[src/rtl/bus_quota_arbiter.sv]
// rtl/bus_quota_arbiter.sv - four-master round-robin bus arbiter with hold quota and turnaround gap
//
// Masters request with active-low req_ lines. Ownership moves in circular order
// after the current owner. A one-cycle GAP (all grants high, owner already showing
// the new index) separates owners so the bus mux select settles before the new
// grant is driven. An owner that keeps the bus for HOLD_MAX contended cycles is
// preempted, and preempt pulses for the GAP that follows.

module bus_quota_arbiter #(
  parameter int HOLD_MAX = 16,
  parameter int CNT_W    = 5
) (
  input  logic       clk,
  input  logic       reset,
  input  logic       m0_req_,
  input  logic       m1_req_,
  input  logic       m2_req_,
  input  logic       m3_req_,
  output logic       m0_grnt_,
  output logic       m1_grnt_,
  output logic       m2_grnt_,
  output logic       m3_grnt_,
  output logic [1:0] owner,
  output logic       preempt
);

  typedef enum logic {
    ST_GRANT = 1'b0,
    ST_GAP   = 1'b1
  } state_t;

  // Last contended cycle an owner may keep the bus before it is preempted.
  localparam logic [CNT_W-1:0] HOLD_LAST = CNT_W'(HOLD_MAX - 1);

  state_t           state;
  state_t           state_nxt;
  logic [1:0]       owner_nxt;
  logic [CNT_W-1:0] hold_cnt;
  logic [CNT_W-1:0] hold_cnt_nxt;
  logic             preempt_nxt;

  logic [3:0]       req;
  logic [3:0]       owner_mask;
  logic             owner_req;
  logic             other_req;
  logic [1:0]       next_owner;
  logic [3:0]       grnt_n;

  // First requesting master strictly after o in circular order; o itself if none.
  function automatic logic [1:0] rr_next(input logic [3:0] r, input logic [1:0] o);
    logic [1:0] pick;
    logic       found;
    logic [1:0] cand;
    pick  = o;
    found = 1'b0;
    for (int i = 1; i < 4; i++) begin
      cand = o + 2'(i);
      if (!found && r[cand]) begin
        pick  = cand;
        found = 1'b1;
      end
    end
    return pick;
  endfunction

  // Request decode: active-high view of the request lines split into owner/others.
  always_comb begin
    req        = ~{m3_req_, m2_req_, m1_req_, m0_req_};
    owner_mask = 4'b0001 << owner;
    owner_req  = |(req & owner_mask);
    other_req  = |(req & ~owner_mask);
    next_owner = rr_next(req, owner);
  end

  // Next-state logic: hold, count contention, preempt on quota, hand off on release.
  always_comb begin
    state_nxt    = state;
    owner_nxt    = owner;
    hold_cnt_nxt = hold_cnt;
    preempt_nxt  = 1'b0;
    case (state)
      ST_GRANT: begin
        if (owner_req) begin
          if (other_req && (hold_cnt == HOLD_LAST)) begin
            // Quota used up while someone else waits: force a round-robin handoff.
            owner_nxt    = next_owner;
            state_nxt    = ST_GAP;
            hold_cnt_nxt = '0;
            preempt_nxt  = 1'b1;
          end else if (other_req) begin
            hold_cnt_nxt = hold_cnt + CNT_W'(1);
          end else begin
            // Uncontended cycles do not eat into the quota.
            hold_cnt_nxt = '0;
          end
        end else if (other_req) begin
          // Voluntary release is a plain handoff even if the quota ran out this cycle.
          owner_nxt    = next_owner;
          state_nxt    = ST_GAP;
          hold_cnt_nxt = '0;
        end else begin
          // Idle bus stays parked on the current owner with its grant low.
          hold_cnt_nxt = '0;
        end
      end
      ST_GAP: begin
        // Single turnaround cycle; the new owner is granted regardless of its request.
        state_nxt    = ST_GRANT;
        hold_cnt_nxt = '0;
      end
      default: begin
        state_nxt    = ST_GRANT;
        hold_cnt_nxt = '0;
      end
    endcase
  end

  // State register with synchronous active-high reset to a bus parked on master 0.
  always_ff @(posedge clk) begin
    if (reset) begin
      state    <= ST_GRANT;
      owner    <= 2'd0;
      hold_cnt <= '0;
      preempt  <= 1'b0;
    end else begin
      state    <= state_nxt;
      owner    <= owner_nxt;
      hold_cnt <= hold_cnt_nxt;
      preempt  <= preempt_nxt;
    end
  end

  // Grant decode from registered state: only the owner's grant is low, none during GAP.
  always_comb begin
    grnt_n = 4'b1111;
    if (state == ST_GRANT) begin
      grnt_n = ~(4'b0001 << owner);
    end
    m0_grnt_ = grnt_n[0];
    m1_grnt_ = grnt_n[1];
    m2_grnt_ = grnt_n[2];
    m3_grnt_ = grnt_n[3];
  end

endmodule

[config.mk]
export PLATFORM = ihp-sg13g2
export DESIGN_NAME = bus_quota_arbiter
export DESIGN_NICKNAME = d
export VERILOG_FILES = /design/src/rtl/bus_quota_arbiter.sv
export SDC_FILE = /design/constraint.sdc
export NUM_CORES = 1
export LEC_CHECK = 0
export BUFFER_PORTS_ARGS = -buffer_cell sg13g2_buf_2
export CORE_AREA = 18 18 81 84
export CTS_CLUSTER_SIZE = 7
export DETAILED_ROUTE_END_ITERATION = 12
export DIE_AREA = 0 0 99 102
export REMOVE_ABC_BUFFERS = 1
export SYNTH_ARGS = -nofsm -noshare
export SYNTH_HDL_FRONTEND = slang
export SYNTH_SLANG_ARGS = --single-unit
[constraint.sdc]
create_clock -name clk -period 3.2 [get_ports clk]
set_clock_uncertainty 0.15 [all_clocks]
set_input_delay 0.32 -clock clk [delete_from_list [all_inputs] [get_ports clk]]
set_output_delay 0.32 -clock clk [all_outputs]
set_load 0.005 [all_outputs]
# --- Word level (Yosys, flattened, before mapping) ---
# Index checks and enable logic that the tools add are counted.
word_totals:
  ff_bits: 9
  inputBits: 6
  output_inout_bits: 7
  wordCells: 53
classes:
  reduce_logical: 10
  n_eq_ne: 2
  shifts: 1
  n_addsub: 4
  n_bitwise: 6
  mux: 23
  order_cmp: 3
ops:
  columns: ["op", "count"]
  rows:
  - ["two-way mux 5 bit", 3]
  - ["two-way mux 2 bit", 6]
  - ["case mux 5 bit (2 select lines)", 1]
  - ["< comparator 2 x 3 -> 1 bit (second input constant)", 3]
  - ["bitwise AND 4 bit", 2]
  - ["two-way mux 1 bit", 8]
  - ["inverter 4 bit", 2]
  - ["OR reduction 4 bit", 2]
  - ["binary-select mux 1 bit (select 2 bit)", 3]
  - ["adder 5 x 1 -> 5 bit (second input constant)", 1]
  - ["equality test 5 x 4 -> 1 bit (second input constant)", 1]
  - ["adder 2 bit (second input constant)", 2]
  - ["two-way mux 4 bit", 1]
  - ["<< shifter 1 x 2 -> 4 bit (first input constant)", 1]
  - ["logical AND 1 bit", 3]
  - ["AND reduction 3 bit", 1]
  - ["OR reduction 3 bit", 1]
  - ["adder 2 x 1 -> 2 bit (second input constant)", 1]
  - ["logical NOT 1 bit", 2]
  - ["inequality test 2 x 1 -> 1 bit (second input constant)", 1]
  - ["inverter 1 bit", 2]
  - ["case mux 1 bit (2 select lines)", 1]
  - ["nonzero test 2 bit", 1]

# --- Depth between registers and ports, before layout ---
# Gate-level depths: netlist of run 1.
logic_depth:
  ltp_word: 12
  ltp_mapped: 7
  ltp_nobuf: 5

# --- Worst setup path after synthesis of run 1 ---
# Ideal clock, no wire load.
synth_path:
  kind: "input to register"
  from: "input m3_req_"
  to: "register hold_cnt[4]"
  n_path_buf: 1
  t_required_ps: 2923
  t_arrival_ps: 1034
  setup_slack_ps: 1889
  setup_time_ps: 127
  stages: 6
  path_cell_list: "buf_2 mux2_1 and4_2 or4_1 nand2b_2 nor3_2"
synth_via:
  elab_chain_cells: 7
  word_cells_on_any_way: 10
  classes_between: "mux: 4; bitwise: 3; reduce/logical: 3"
synth_rtl:
  columns: ["element", "line", "source"]
  rows:
  - ["from (decl)", "18", "input logic m3_req_,"]
  - ["inverter 4 bit *", "68", "req = ~{m3_req_, m2_req_, m1_req_, m0_req_};"]
  - ["bitwise AND 4 bit", "71", "other_req = |(req & ~owner_mask);"]
  - ["OR reduction 4 bit", "71", null]
  - ["two-way mux 5 bit or logical AND 1 bit (tied branches)", "90, 84", null]
  - ["two-way mux 5 bit", "84", "if (other_req && (hold_cnt == HOLD_LAST)) begin"]
  - ["two-way mux 5 bit *", "83", "if (owner_req) begin"]
  - ["case mux 5 bit (2 select lines) *", "81", "case (state)"]
  - ["to (signal assigned)", "128", "hold_cnt <= hold_cnt_nxt;"]
  - ["to (decl)", "38", "logic [CNT_W-1:0] hold_cnt;"]
# Mark *: on every way between the ends. The rest lies on a longest branch, timed or not.
# A chain may end at the register's enable or synchronous reset.

# --- Final worst setup path of run 1 ---
layout_path:
  from: "register owner[0]"
  to: "output m0_grnt_"
layout_via:
  elab_chain_cells: 3
layout_rtl:
  columns: ["element", "line", "source"]
  rows:
  - ["from (decl)", "23", "output logic [1:0] owner,"]
  - ["from (signal assigned)", "127", "owner <= owner_nxt;"]
  - ["<< shifter 1 x 2 -> 4 bit", "137", "grnt_n = ~(4'b0001 << owner);"]
  - ["inverter 4 bit", "137", null]
  - ["two-way mux 4 bit", "136", "if (state == ST_GRANT) begin"]
  - ["to (decl)", "19", "output logic m0_grnt_,"]
# Every way passes these cells.

==> results of run 1 <==
## metrics by stage
step | util, % | std cells
floorplan | - | 78
global placement | 33.3 | 95
detailed placement | 33.3 | 95
CTS | 34.2 | 99
global route | 34.2 | 99
finish | 34.2 | 99
## registers in the layout, indices dropped and copies added (netlist names)
name	count
preempt	1
hold_cnt	5
state	1
owner	2
## routing by layer
metal / up-vias / global-route usage (%) / routed length [µm]
Metal5: - / 0 / 0
Metal4: 0 / 0 / 27
Metal3: 8 / 3.57 / 674
Metal2: 254 / 7.99 / 1180
Metal1: 310 / - / -
## power by group
part / switching [mW] / internal, mW
Clock: 0.0233 / 0.0195
Combinational: 0.0638 / 0.0804
Sequential: 0.0165 / 0.176
Total: 0.104 / 0.276
## cell type report
cell class	instances	area, µm²	area share (%)
tie cells	9	65.3	4.77
repair buffers	17	145	10.6
clock inverters	1	5.44	0.397
inverters	2	10.9	0.795
multi-input cells	58	675	49.3
clock buffers	3	27.2	1.99
flip-flops and latches	9	441	32.2
## Yosys cell counts (all sizes together)
cell / n
dfrbpq: 9
nand2: 8
nand2b: 8
nor2: 7
a21oi: 5
buf: 4
nand3: 4
nand3b: 4
nor4: 3
and4: 2
inv: 2
mux2: 2
mux4: 2
o21ai: 2
or4: 2
xor2: 2
a221oi: 1
and2: 1
and3: 1
nand4: 1
nor2b: 1
nor3: 1
tiehi: 1
xnor2: 1
## kinds of logic (layout without fill, tap and decap cells)
logic type                after synthesis  after routing  synth area share, %
buffers and inverters                   6             23                 5.06
muxes                                   4              4                 9.51
xor gates and xnor gates                3              3                 3.68
other                                   1              9                0.613
DFF                                     9              9                 37.3
AOI/OAI and AO/OA                       8              8                 7.06
and+or+nand+nor                        43             43                 36.8
## worst max-delay path, cell delays in order (launching register included)
cell      delay, ns
dfrbpq_1       0.26
buf_1          0.16
buf_1          0.17
nor2_1         0.07
nand2_1        0.05
buf_2          0.07
## worst min-delay path by stage
stage                     depth (start not counted)  slack (ns)               endpoint
after global placement                            1        0.12     preempt$_SDFF_PP0_
after detailed placement                          1        0.13     preempt$_SDFF_PP0_
after global routing                              2        0.14  owner[1]$_SDFFE_PP0P_
after floorplan                                   1        0.10     preempt$_SDFF_PP0_
final                                             1        0.15     preempt$_SDFF_PP0_
after CTS                                         2        0.14  owner[1]$_SDFFE_PP0P_
==> impl_summary.txt, run 1 <==
----------------------------------------------------
[Status]
  Status ... finished, final reports clean

[Timing]
  Smallest setup slack after layout ... approximately 1.8 ns
  Post-route minimum period ... between 1 and 1.5 ns
  Total of endpoints with negative setup slack in the final report ... 0
  Tightest Pin Transition ... 0.186 ns
  Final hold violation count ... 0
  Crit share post-route ... roughly 44%
  Worst slew margin relative to its limit ... 92.6%
  RSZ-0062 raised after global routing ... no
  Maximum achievable frequency ... ~710 MHz
  Pins over their fanout limit ... 0
  Hold slack final ... ~0.15 ns
  Final count of pins violating max slew ... 0
  Post-Route Setup TNS ... 0 ns

[Critical path]
  Critical Path Source ... owner[0]$_SDFFE_PP0P_
  Critical Path Sink ... m0_grnt_
  Largest fanout on the critical path ... 7
  Crit. End Element ... primary output
  FF-to-FF End ... hold_cnt[4]$_SDFF_PP0_
  Reg2reg path depth ... 6
  Internal reg-to-reg setup slack ... 1.85 ns
  WP data arrival ... 0.93 ns
  Worst Path Class, Setup ... flip-flop to primary output
  Critical path startpoint category ... flip-flop
  Worst flop-to-flop path startpoint ... owner[1]$_SDFFE_PP0P_
  Required time of the critical path ... 2.73 ns

[Clock tree]
  CTS Root Cell ... buf_2
  Number of levels in the clock H-tree ... 1
  Latest clock arrival within the worst-skew pair ... about 0.15 ns
  CTS tree ... done
  Total setup buffers inserted after CTS ... 0
  TritonCTS buffer count ... 3
  Post-cts gate resize count ... 0
  Maximum root-to-sink buffer count ... 2
  Number of buffers added to fix hold violations after cts ... 0
  Clock-pin slew on the worst setup and hold paths ... around 0.05 ns
  CTS sink cnt ... 9

[GRT]
  Number of global-route vias before repair ... between 500 and 600
  Wire length of the first global-routing pass ... about 3100 µm
  Largest net degree at the start of global routing ... 9
  Global route overflow ... 0
  Initial antenna violation count ... 0
  Overall Global Routing Usage ... approximately 2.8%

[Floorplan]
  Row Count ... 17
  Die Footprint ... 0.0101 mm²
  IO Pins ... 13
  Starting density of the core ... between 20% and 30%
  Tapcells inserted ... 0
  Area of the core region ... 0.00401 mm²
  Horizontal die dimension ... roughly 99 µm
  Chip height ... 102 µm

[Yosys]
  Gate Count Post-Synth ... 74
  Count of different cell masters after synthesis ... 30
  Cell type with the highest aggregate area in the netlist ... dfrbpq_1
  Number of synthesis warnings ... 1
  Netlist area before placement ... between 0.001 and 0.0015 mm²
  Sequential element share of the synthesized area ... between 30% and 40%
  Leading post-synthesis cells by cell area ... dfrbpq_1 37%, mux4_1 6.4%, nand2b_1 5.4%, nand2_1 4.9%, nor2_1 4.3%
  Mean instance size in the synthesized netlist ... about 16 µm²
  Proportion of netlist area held by the largest area contributor ... a little under two fifths
  Flop and latch count out of synthesis ... 9

[Final layout]
  Growth of design area from synthesis to finish ... 15.8%
  Fraction of layout instances using a drive strength above 1 ... between 20% and 30%
  Number of antenna cells inserted ... 0
  Post-route standard cell area excluding fillers ... 0.00137 mm²
  Commonest non-fill, non-tap cells in the layout ... 15 x buf_2, 9 x dfrbpq_1, 9 x tiehi
  Number of nets in the layout ... between 100 and 150
  Commonest non-fill, non-tap cell in the layout ... buf_2
  Filler cell count ... 259

[Pwr]
  Worst voltage drop across the vdd grid ... between 0.7 and 0.8 mV
  Static leakage ... between 150 and 200 nW
  PnR Total Power ... around 380 µW
  Total power per unit cell area ... about 280 mW/mm²

[Drt]
  Via count normalized by instance count ... 5.78
  Average routed wire per standard cell ... 19.1 µm
  Number of DRC violations after detailed-routing iteration 0 ... 51
  Drc violations ... 0
  Total iterations of the first detailed-routing run ... 4
  Number of nets with antenna violations after routing ... 0
  Vias ... about 570
  Total wire length ... approximately 1900 µm

[Place]
  Placed inst area ... between 0.001 and 0.0015 mm²
  Port Buffers ... 12
  Total half-perimeter wirelength after legalization and detailed placement ... around 1500 µm
  Placement-stage worst setup slack ... ~1.8 ns
  Final RePlAce weighted congestion ... 0.436

[Min path]
  Hold wc startpoint ... hold_cnt[4]$_SDFF_PP0_
  Kind of path behind the tightest hold check ... flip-flop to flip-flop

[Job]
  Number of maximum-capacitance constraint violations ... 0

----------------------------------------------------
No activity file was read; power rests on OpenSTA's default activity.
==> run 2: changes to the inputs <==
ABC_AREA = 1   (was not set)
clock period = 1.3 ns   (was 3.2 ns; I/O delays follow)
==> run 2 against run 1 <==
  * Utilization increased by 7.8 points
  * Combinational power increased to 6.5 times the previous value
  * First-iteration DRC count decreased by 2.0%
  * Sequential share of layout area decreased by 5.8 points
  * Register-to-register slack got worse by 1.8 ns
  * Global-route usage increased by 0.62 points
  * Die area unchanged
  * Power increased to 4.0 times the previous value
  * Critical path type is now flip-flop to flip-flop
  * Critical endpoint is now hold_cnt[1]$_SDFF_PP0_
  * Largest cell class unchanged
  * Largest power group is now combinational cells
==> impl_summary.txt, run 2 <==
----------------------------------------------------
[Status]
  Status ... finished, final reports clean

[Clock tree]
  Clock-pin slew on the worst setup and hold paths ... 0.05 ns (about the same)
  CTS sink cnt ... 9 (unchanged)
  CTS Root Cell ... buf_2
  Number of levels in the clock H-tree ... 1 (unchanged)
  Latest clock arrival within the worst-skew pair ... 0.15 ns (about the same)
  CTS tree ... done
  TritonCTS buffer count ... 3 (unchanged)
  Maximum root-to-sink buffer count ... 2 (unchanged)

[GRT]
  Global route overflow ... 0 (unchanged)
  Number of global-route vias before repair ... 671 (+20%)
  Overall Global Routing Usage ... 3.39% (+0.62 points)
  Largest net degree at the start of global routing ... 9 (unchanged)
  Wire length of the first global-routing pass ... 3780 µm (+24%)
  Initial antenna violation count ... 0 (unchanged)

[Floorplan]
  Area of the core region ... 0.00401 mm² (unchanged)
  Row Count ... 17 (unchanged)
  Chip height ... 102 µm (unchanged)
  Starting density of the core ... 33.9% (+4.4 points)
  IO Pins ... 13 (unchanged)
  Die Footprint ... 0.0101 mm² (unchanged)
  Tapcells inserted ... 0 (unchanged)
  Horizontal die dimension ... 99 µm (unchanged)

[Place]
  Port Buffers ... 12 (unchanged)
  Final RePlAce weighted congestion ... 0.531 (+22%)
  Total half-perimeter wirelength after legalization and detailed placement ... 1860 µm (+20%)

[Final layout]
  Number of antenna cells inserted ... 0 (unchanged)
  Largest registers ... hold_cnt x5, owner x2
  Max FFs per register ... 5 (unchanged)
  Top register by number of flip-flops ... hold_cnt
  Number of nets in the layout ... 150 (+42%)
  Commonest non-fill, non-tap cells in the layout ... 21 x nand2_1, 18 x nand2_2, 17 x buf_2
  Commonest non-fill, non-tap cell in the layout ... nand2_1
  Growth of design area from synthesis to finish ... 23.9%
  Fraction of layout instances using a drive strength above 1 ... 42.7% (+22 points)

[Yosys]
  Sequential element share of the synthesized area ... 32.4% (-4.8 points)
  Number of synthesis warnings ... 1 (unchanged)
  Count of different cell masters after synthesis ... 20 (-33%)
  Mean instance size in the synthesized netlist ... 12.6 µm² (-21%)
  Top-count cell post-synth ... nand2_1
  Proportion of netlist area held by the largest area contributor ... 32.4% (-4.8 points)
  Most common flop cell mapped by yosys ... dfrbpq_1
  Flop and latch count out of synthesis ... 9 (unchanged)
  Leading post-synthesis cells by cell area ... dfrbpq_1 32%, nand2_1 14%, nand2_2 10%, nor2_1 5.9%, inv_1 5.6%
  Netlist area before placement ... 0.00136 mm² (+15%)
  Most common library cells after synthesis ... 26 x nand2_1, 14 x inv_1, 13 x nand2_2
  Gate Count Post-Synth ... 108 (+46%)
  Cell type with the highest aggregate area in the netlist ... dfrbpq_1

[Timing]
  Final count of pins violating max slew ... 0 (unchanged)
  RSZ-0062 raised after global routing ... yes
  Worst slew margin relative to its limit ... 93.4% (+0.86 points)
  Post-Route Setup TNS ... 0 ns (unchanged)
  Final hold violation count ... 0 (unchanged)
  Pins over their fanout limit ... 0 (unchanged)
  Maximum achievable frequency ... 769 MHz
  Total of endpoints with negative setup slack in the final report ... 0 (unchanged)
  Post-route minimum period ... 1.30 ns
  Tightest Pin Transition ... 0.165 ns (-0.0217 ns)
  Crit share post-route ... between 90% and 100%

[Critical path]
  Critical path startpoint category ... flip-flop
  Crit. End Element ... flip-flop
  Largest fanout on the critical path ... 7 (unchanged)
  Worst flop-to-flop path startpoint ... owner[0]$_SDFFE_PP0P_
  FF-to-FF End ... hold_cnt[1]$_SDFF_PP0_
  Internal reg-to-reg setup slack ... 0.0002 ns (-1.85 ns)
  Required time of the critical path ... 1.18 ns (-1.55 ns)
  Reg2reg path depth ... 11 (+5)
  Critical Path Source ... owner[0]$_SDFFE_PP0P_
  WP data arrival ... 1.18 ns (+0.25 ns)
  Worst Path Class, Setup ... flip-flop to flip-flop

[Drt]
  Total iterations of the first detailed-routing run ... 4 (unchanged)
  Drc violations ... 0 (unchanged)
  Total wire length ... 2410 µm (+28%)
  Number of DRC violations after detailed-routing iteration 0 ... 50 (-2.0%)
  Number of nets with antenna violations after routing ... 0 (unchanged)
  Vias ... 690 (+21%)
  Average routed wire per standard cell ... 16.9 µm (-11%)
  Via count normalized by instance count ... 4.83 (-16%)

[Pwr]
  Internal power of the cells ... 907 µW (+230%)
  Static leakage ... 149 nW (-12%)
  Total power per unit cell area ... 909 mW/mm² (+230%)
  Net Sw Frac ... 40.7% (+13 points)
  Net switching power ... 623 µW (+500%)
  Register share of total power ... 32.4% (-18 points)
  Share of power burned in combinational logic ... 60.8% (+23 points)
  Clock share of power ... 6.9% (-4.4 points)
  Worst voltage drop across the vdd grid ... 22.5 mV (+2900%)
  PnR Total Power ... 1.53 mW (+300%)

[Min path]
  End point of the worst hold path ... hold_cnt[4]$_SDFF_PP0_
  Number of instances on the worst hold path ... 2 (+1)
  Kind of path behind the tightest hold check ... flip-flop to flip-flop
  Hold wc startpoint ... hold_cnt[4]$_SDFF_PP0_

[Job]
  Number of maximum-capacitance constraint violations ... 0 (unchanged)

----------------------------------------------------
==> run 2: changes by cell type after synthesis, sizes merged, moves of 6 or more <==
cell    delta
nor2      +11
nand2b     -6
nand2     +31
inv       +16
==> run 2: routing by layer <==
metal / wire [µm] / up-vias / global-route usage, % / part of all wire, %
Metal3: 920 / 12 / 4.76 / 38
Metal2: 1450 / 284 / 9.26 / 60
Metal4: 45 / 0 / 0 / 1.9
Metal5: 0 / - / 0 / 0
Metal1: - / 394 / - / -
==> run 2: worst max path at each step <==
stage | end | slack [ns] | depth (start not counted)
after floorplan | owner[1]$_SDFFE_PP0P_ | 0.06 | 8
after global placement | owner[1]$_SDFFE_PP0P_ | 0.002 | 11
after detailed placement | owner[1]$_SDFFE_PP0P_ | -0.02 | 11
after CTS | owner[0]$_SDFFE_PP0P_ | 0.004 | 12
after global routing | hold_cnt[1]$_SDFF_PP0_ | -0.10 | 11
final | hold_cnt[1]$_SDFF_PP0_ | 0.0002 | 11
==> run 2: kinds of logic (layout without fill, tap and decap cells) <==
| kind of cell | after synthesis | in the layout | share of synthesized area, % |
|---|---|---|---|
| AND/OR/NAND/NOR | 74 | 74 | 49.7 |
| other | 1 | 9 | 0.534 |
| buffers and inverters | 20 | 47 | 13.9 |
| flip-flops | 9 | 9 | 32.4 |
| AO/OA/AOI/OAI | 4 | 4 | 3.47 |
==> run 2: timing repair <==
item,CTS,global route
hold endpoints to repair,2,0
setup buffers,0,7
setup endpoints to repair,7,7
gates resized for setup,4,7
hold buffers,1,0
pin swaps,0,6
==> run 2: cell type report <==
type / instances / area, µm²
tie cells: 9 / 65.3
multi-input cells: 78 / 755
inverters: 18 / 122
flip-flops and latches: 9 / 445
repair buffers: 25 / 265
clock inverters: 1 / 5.44
fillers: 277 / 2330
clock buffers: 3 / 27.2
==> run 2: power by group through the flow <==
stage | clock network (mW) | logic [mW] | registers (mW)
after global placement | 0 | 0.784 | 0.491
final | 0.105 | 0.930 | 0.496
after CTS | 0.112 | 0.833 | 0.495
after global routing | 0.127 | 1.03 | 0.499
after floorplan | 0 | 0.520 | 0.519
after detailed placement | 0 | 0.802 | 0.492
==> run 2: critical path, cell delays in order (launching register included) <==
cell	delay, ns
dfrbpq_2	0.22
buf_8	0.09
inv_8	0.03
nor2_2	0.09
nor2_2	0.07
nand2_2	0.04
nand2_2	0.07
nand3_1	0.10
inv_1	0.06
nor3_2	0.13
inv_2	0.08
nor3_2	0.07
==> run 2: stage by stage <==
stage / hold slack [ns] / setup WS, ns / instance area, µm² / instances / utilization [%]
6_report: 0.143 / 0.000236 / 1680 / 143 / 42.0
5_1_grt: 0.169 / -0.101 / 1680 / 143 / 42.0
4_1_cts: 0.149 / 0.00443 / 1610 / 136 / 40.0
3_5_place_dp: 0.111 / -0.0199 / 1530 / 131 / 38.1
3_3_place_gp: 0.113 / 0.00163 / 1530 / 131 / 38.1
2_1_floorplan: 0.0299 / 0.0628 / 1350 / 114 / -
==> run 3: changes to the inputs <==
MAX_ROUTING_LAYER = Metal4   (was not set)
==> run 3 against run 2 <==
  * The flow now finishes with violations (negative setup slack)
  * Clock power is essentially flat
  * Critical path depth is the same
  * Via count shrank 0.14%
  * Worst hold slack is essentially flat
  * Combinational power is essentially flat
  * Utilization is the same
  * Cell count is the same
  * Non-clock buffer count is the same
  * Final area is the same
  * Power grew 0.22%
  * Flip-flop and latch count is the same
==> impl_summary.txt, run 3 (synthesis gave the netlist of run 2 again) <==
----------------------------------------------------
[Status]
  Status ... complete, but fails checks
  Violations in the final reports ... negative setup slack

[Floorplan]
  Chip height ... 102 µm (unchanged)
  IO Pins ... 13 (unchanged)
  Area of the core region ... 0.00401 mm² (unchanged)
  Row Count ... 17 (unchanged)
  Die Footprint ... 0.0101 mm² (unchanged)
  Horizontal die dimension ... 99 µm (unchanged)
  Starting density of the core ... 33.9% (unchanged)
  Tapcells inserted ... 0 (unchanged)

[Min path]
  Kind of path behind the tightest hold check ... flip-flop to flip-flop
  Hold wc startpoint ... hold_cnt[4]$_SDFF_PP0_
  Number of instances on the worst hold path ... 2 (unchanged)
  End point of the worst hold path ... hold_cnt[4]$_SDFF_PP0_

[Timing]
  Crit share post-route ... 100% (+0.12 points)
  Worst slew margin relative to its limit ... 93.4% (about the same)
  RSZ-0062 raised after global routing ... yes
  Final hold violation count ... 0 (unchanged)
  Pins over their fanout limit ... 0 (unchanged)
  Post-route minimum period ... 1.30 ns (+0.00155 ns)
  Hold slack final ... 0.143 ns (+0.00000300 ns)
  Smallest setup slack after layout ... -0.00131 ns (-0.00155 ns)
  Final count of pins violating max slew ... 0 (unchanged)
  Total of endpoints with negative setup slack in the final report ... 2 (+2)
  Tightest Pin Transition ... 0.165 ns (+0.000000477 ns)
  Maximum achievable frequency ... 768 MHz (-0.12%)

[Critical path]
  Internal reg-to-reg setup slack ... -0.001 ns (about the same)
  WP data arrival ... 1.18 ns (about the same)
  Master of the slowest instance on the critical path ... dfrbpq_2
  Cells along the critical path ... buf_8, inv_8, nor2_2, nor2_2, nand2_2, nand2_2, nand3_1, inv_1, nor3_2, inv_2, nor3_2
  Worst flop-to-flop path startpoint ... owner[0]$_SDFFE_PP0P_
  FF-to-FF End ... hold_cnt[1]$_SDFF_PP0_
  Critical path startpoint category ... flip-flop
  Maximum single-stage delay on the critical path ... 0.22 ns (about the same)
  Worst Path Class, Setup ... flip-flop to flip-flop
  Buffer and inverter count on the worst path ... 4 (unchanged)
  Critical path's top delay family ... simple AND/OR/NAND/NOR gates
  Reg2reg path depth ... 11 (unchanged)
  Largest fanout on the critical path ... 7 (unchanged)
  Crit. End Element ... flip-flop
  Required time of the critical path ... 1.18 ns (about the same)

[Clock tree]
  CTS Root Cell ... buf_2
  Clock-pin slew on the worst setup and hold paths ... 0.05 ns (about the same)
  CTS tree ... done
  Latest clock arrival within the worst-skew pair ... 0.16 ns (about the same)
  CTS sink cnt ... 9 (unchanged)
  TritonCTS buffer count ... 3 (unchanged)
  Maximum root-to-sink buffer count ... 2 (unchanged)
  Number of levels in the clock H-tree ... 1 (unchanged)

[Final layout]
  Post-route standard cell area excluding fillers ... 0.00168 mm² (unchanged)
  Number of antenna cells inserted ... 0 (unchanged)
  Commonest non-fill, non-tap cell in the layout ... nand2_1
  Number of nets in the layout ... 150 (unchanged)
  Post-route core utilization ... 42.0% (unchanged)
  Fraction of layout instances using a drive strength above 1 ... 42.7% (unchanged)
  Growth of design area from synthesis to finish ... 23.9% (unchanged)
  Top register by number of flip-flops ... hold_cnt
  Multi-input logic area ... 755 µm² (unchanged)
  Filler cell count ... 277 (unchanged)
  Commonest non-fill, non-tap cells in the layout ... 21 x nand2_1, 18 x nand2_2, 17 x buf_2
  Max FFs per register ... 5 (unchanged)
  Largest registers ... hold_cnt x5, owner x2
  Combined flip-flop and latch cell area ... 445 µm² (unchanged)

[Drt]
  Routed Metal3 length ... 933 µm (+1.4%)
  Average routed wire per standard cell ... 16.9 µm (+0.46%)
  Drc violations ... 0 (unchanged)
  Metal2 wire length ... 1450 µm (+0.35%)
  Metal4 wirelength from detailed routing ... 37 µm (-18%)
  Number of DRC violations after detailed-routing iteration 0 ... 67 (+34%)
  Via count normalized by instance count ... 4.82 (-0.14%)
  Total wire length ... 2420 µm (+0.46%)
  Total iterations of the first detailed-routing run ... 4 (unchanged)
  Vias ... 689 (-0.14%)
  Number of nets with antenna violations after routing ... 0 (unchanged)

[GRT]
  Overall Global Routing Usage ... 4.68% (+1.3 points)
  Largest net degree at the start of global routing ... 9 (unchanged)
  Global route overflow ... 0 (unchanged)
  Number of global-route vias before repair ... 673 (+0.30%)
  Wire length of the first global-routing pass ... 3780 µm (unchanged)
  Initial antenna violation count ... 0 (unchanged)

[Pwr]
  Total power per unit cell area ... 911 mW/mm² (+0.22%)
  Worst voltage drop across the vdd grid ... 22.5 mV (about the same)
  Static leakage ... 149 nW (unchanged)

[Job]
  Number of maximum-capacitance constraint violations ... 0 (unchanged)

[Place]
  Placed inst area ... 0.00153 mm² (unchanged)
  Port Buffers ... 12 (unchanged)
  Final RePlAce weighted congestion ... 0.662 (+25%)
  Total half-perimeter wirelength after legalization and detailed placement ... 1860 µm (unchanged)

----------------------------------------------------
run 3: how the worst max path moves through the flow:
stage                                        end  cells past startpoint                  start
final                     hold_cnt[1]$_SDFF_PP0_                     11  owner[0]$_SDFFE_PP0P_
after detailed placement   owner[1]$_SDFFE_PP0P_                     11  owner[1]$_SDFFE_PP0P_
after global routing      hold_cnt[1]$_SDFF_PP0_                     11  owner[0]$_SDFFE_PP0P_
after CTS                  owner[0]$_SDFFE_PP0P_                     12  owner[1]$_SDFFE_PP0P_
after global placement     owner[1]$_SDFFE_PP0P_                     11  owner[1]$_SDFFE_PP0P_
after floorplan            owner[1]$_SDFFE_PP0P_                      8  owner[0]$_SDFFE_PP0P_
run 3: per-layer routing:
| metal | track usage (%) | share of wire (%) | vias up |
|---|---|---|---|
| Metal5 | - | 0 | - |
| Metal4 | 0 | 1.5 | 0 |
| Metal3 | 4.76 | 39 | 10 |
| Metal2 | 9.26 | 60 | 285 |
| Metal1 | - | - | 394 |
run 3: timing repair:
action | 4_1_cts | 5_1_grt
pin swaps | 0 | 6
hold buffers | 1 | 0
endpoints found under the setup margin | 7 | 7
setup buffers | 0 | 7
hold endpoints to repair | 2 | 0
resized for setup | 4 | 7
run 3: report_power, final:
part	switching, mW	internal (mW)
clock	0.0578	0.0481
sequential	0.0406	0.455
combinational	0.528	0.404
run 3: layout make-up:
cell class / instances / share of cell area (%)
inverter: 18 / 7.22
clock buffer: 3 / 1.62
timing repair buffer: 25 / 15.7
tie: 9 / 3.88
multi-input combinational: 78 / 44.8
sequential: 9 / 26.4
clock inverter: 1 / 0.323
run 3: worst min-delay path: cells and delay by family, from the launching register on:
family	cells	cell delay (ns)
DFF	1	0.18
and+or+nand+nor	1	0.04
buffers and inverters	1	0.05
run 3: stage by stage:
| stage | std cells | setup TNS [ns] | setup WS (ns) | power, mW |
|---|---|---|---|---|
| after floorplan | 114 | 0 | 0.0628 | 1.04 |
| after global placement | 131 | 0 | 0.00163 | 1.28 |
| after detailed placement | 131 | -0.0265 | -0.0199 | 1.29 |
| after CTS | 136 | 0 | 0.00443 | 1.44 |
| after global routing | 143 | -0.561 | -0.101 | 1.66 |
| final | 143 | -0.00214 | -0.00131 | 1.53 |
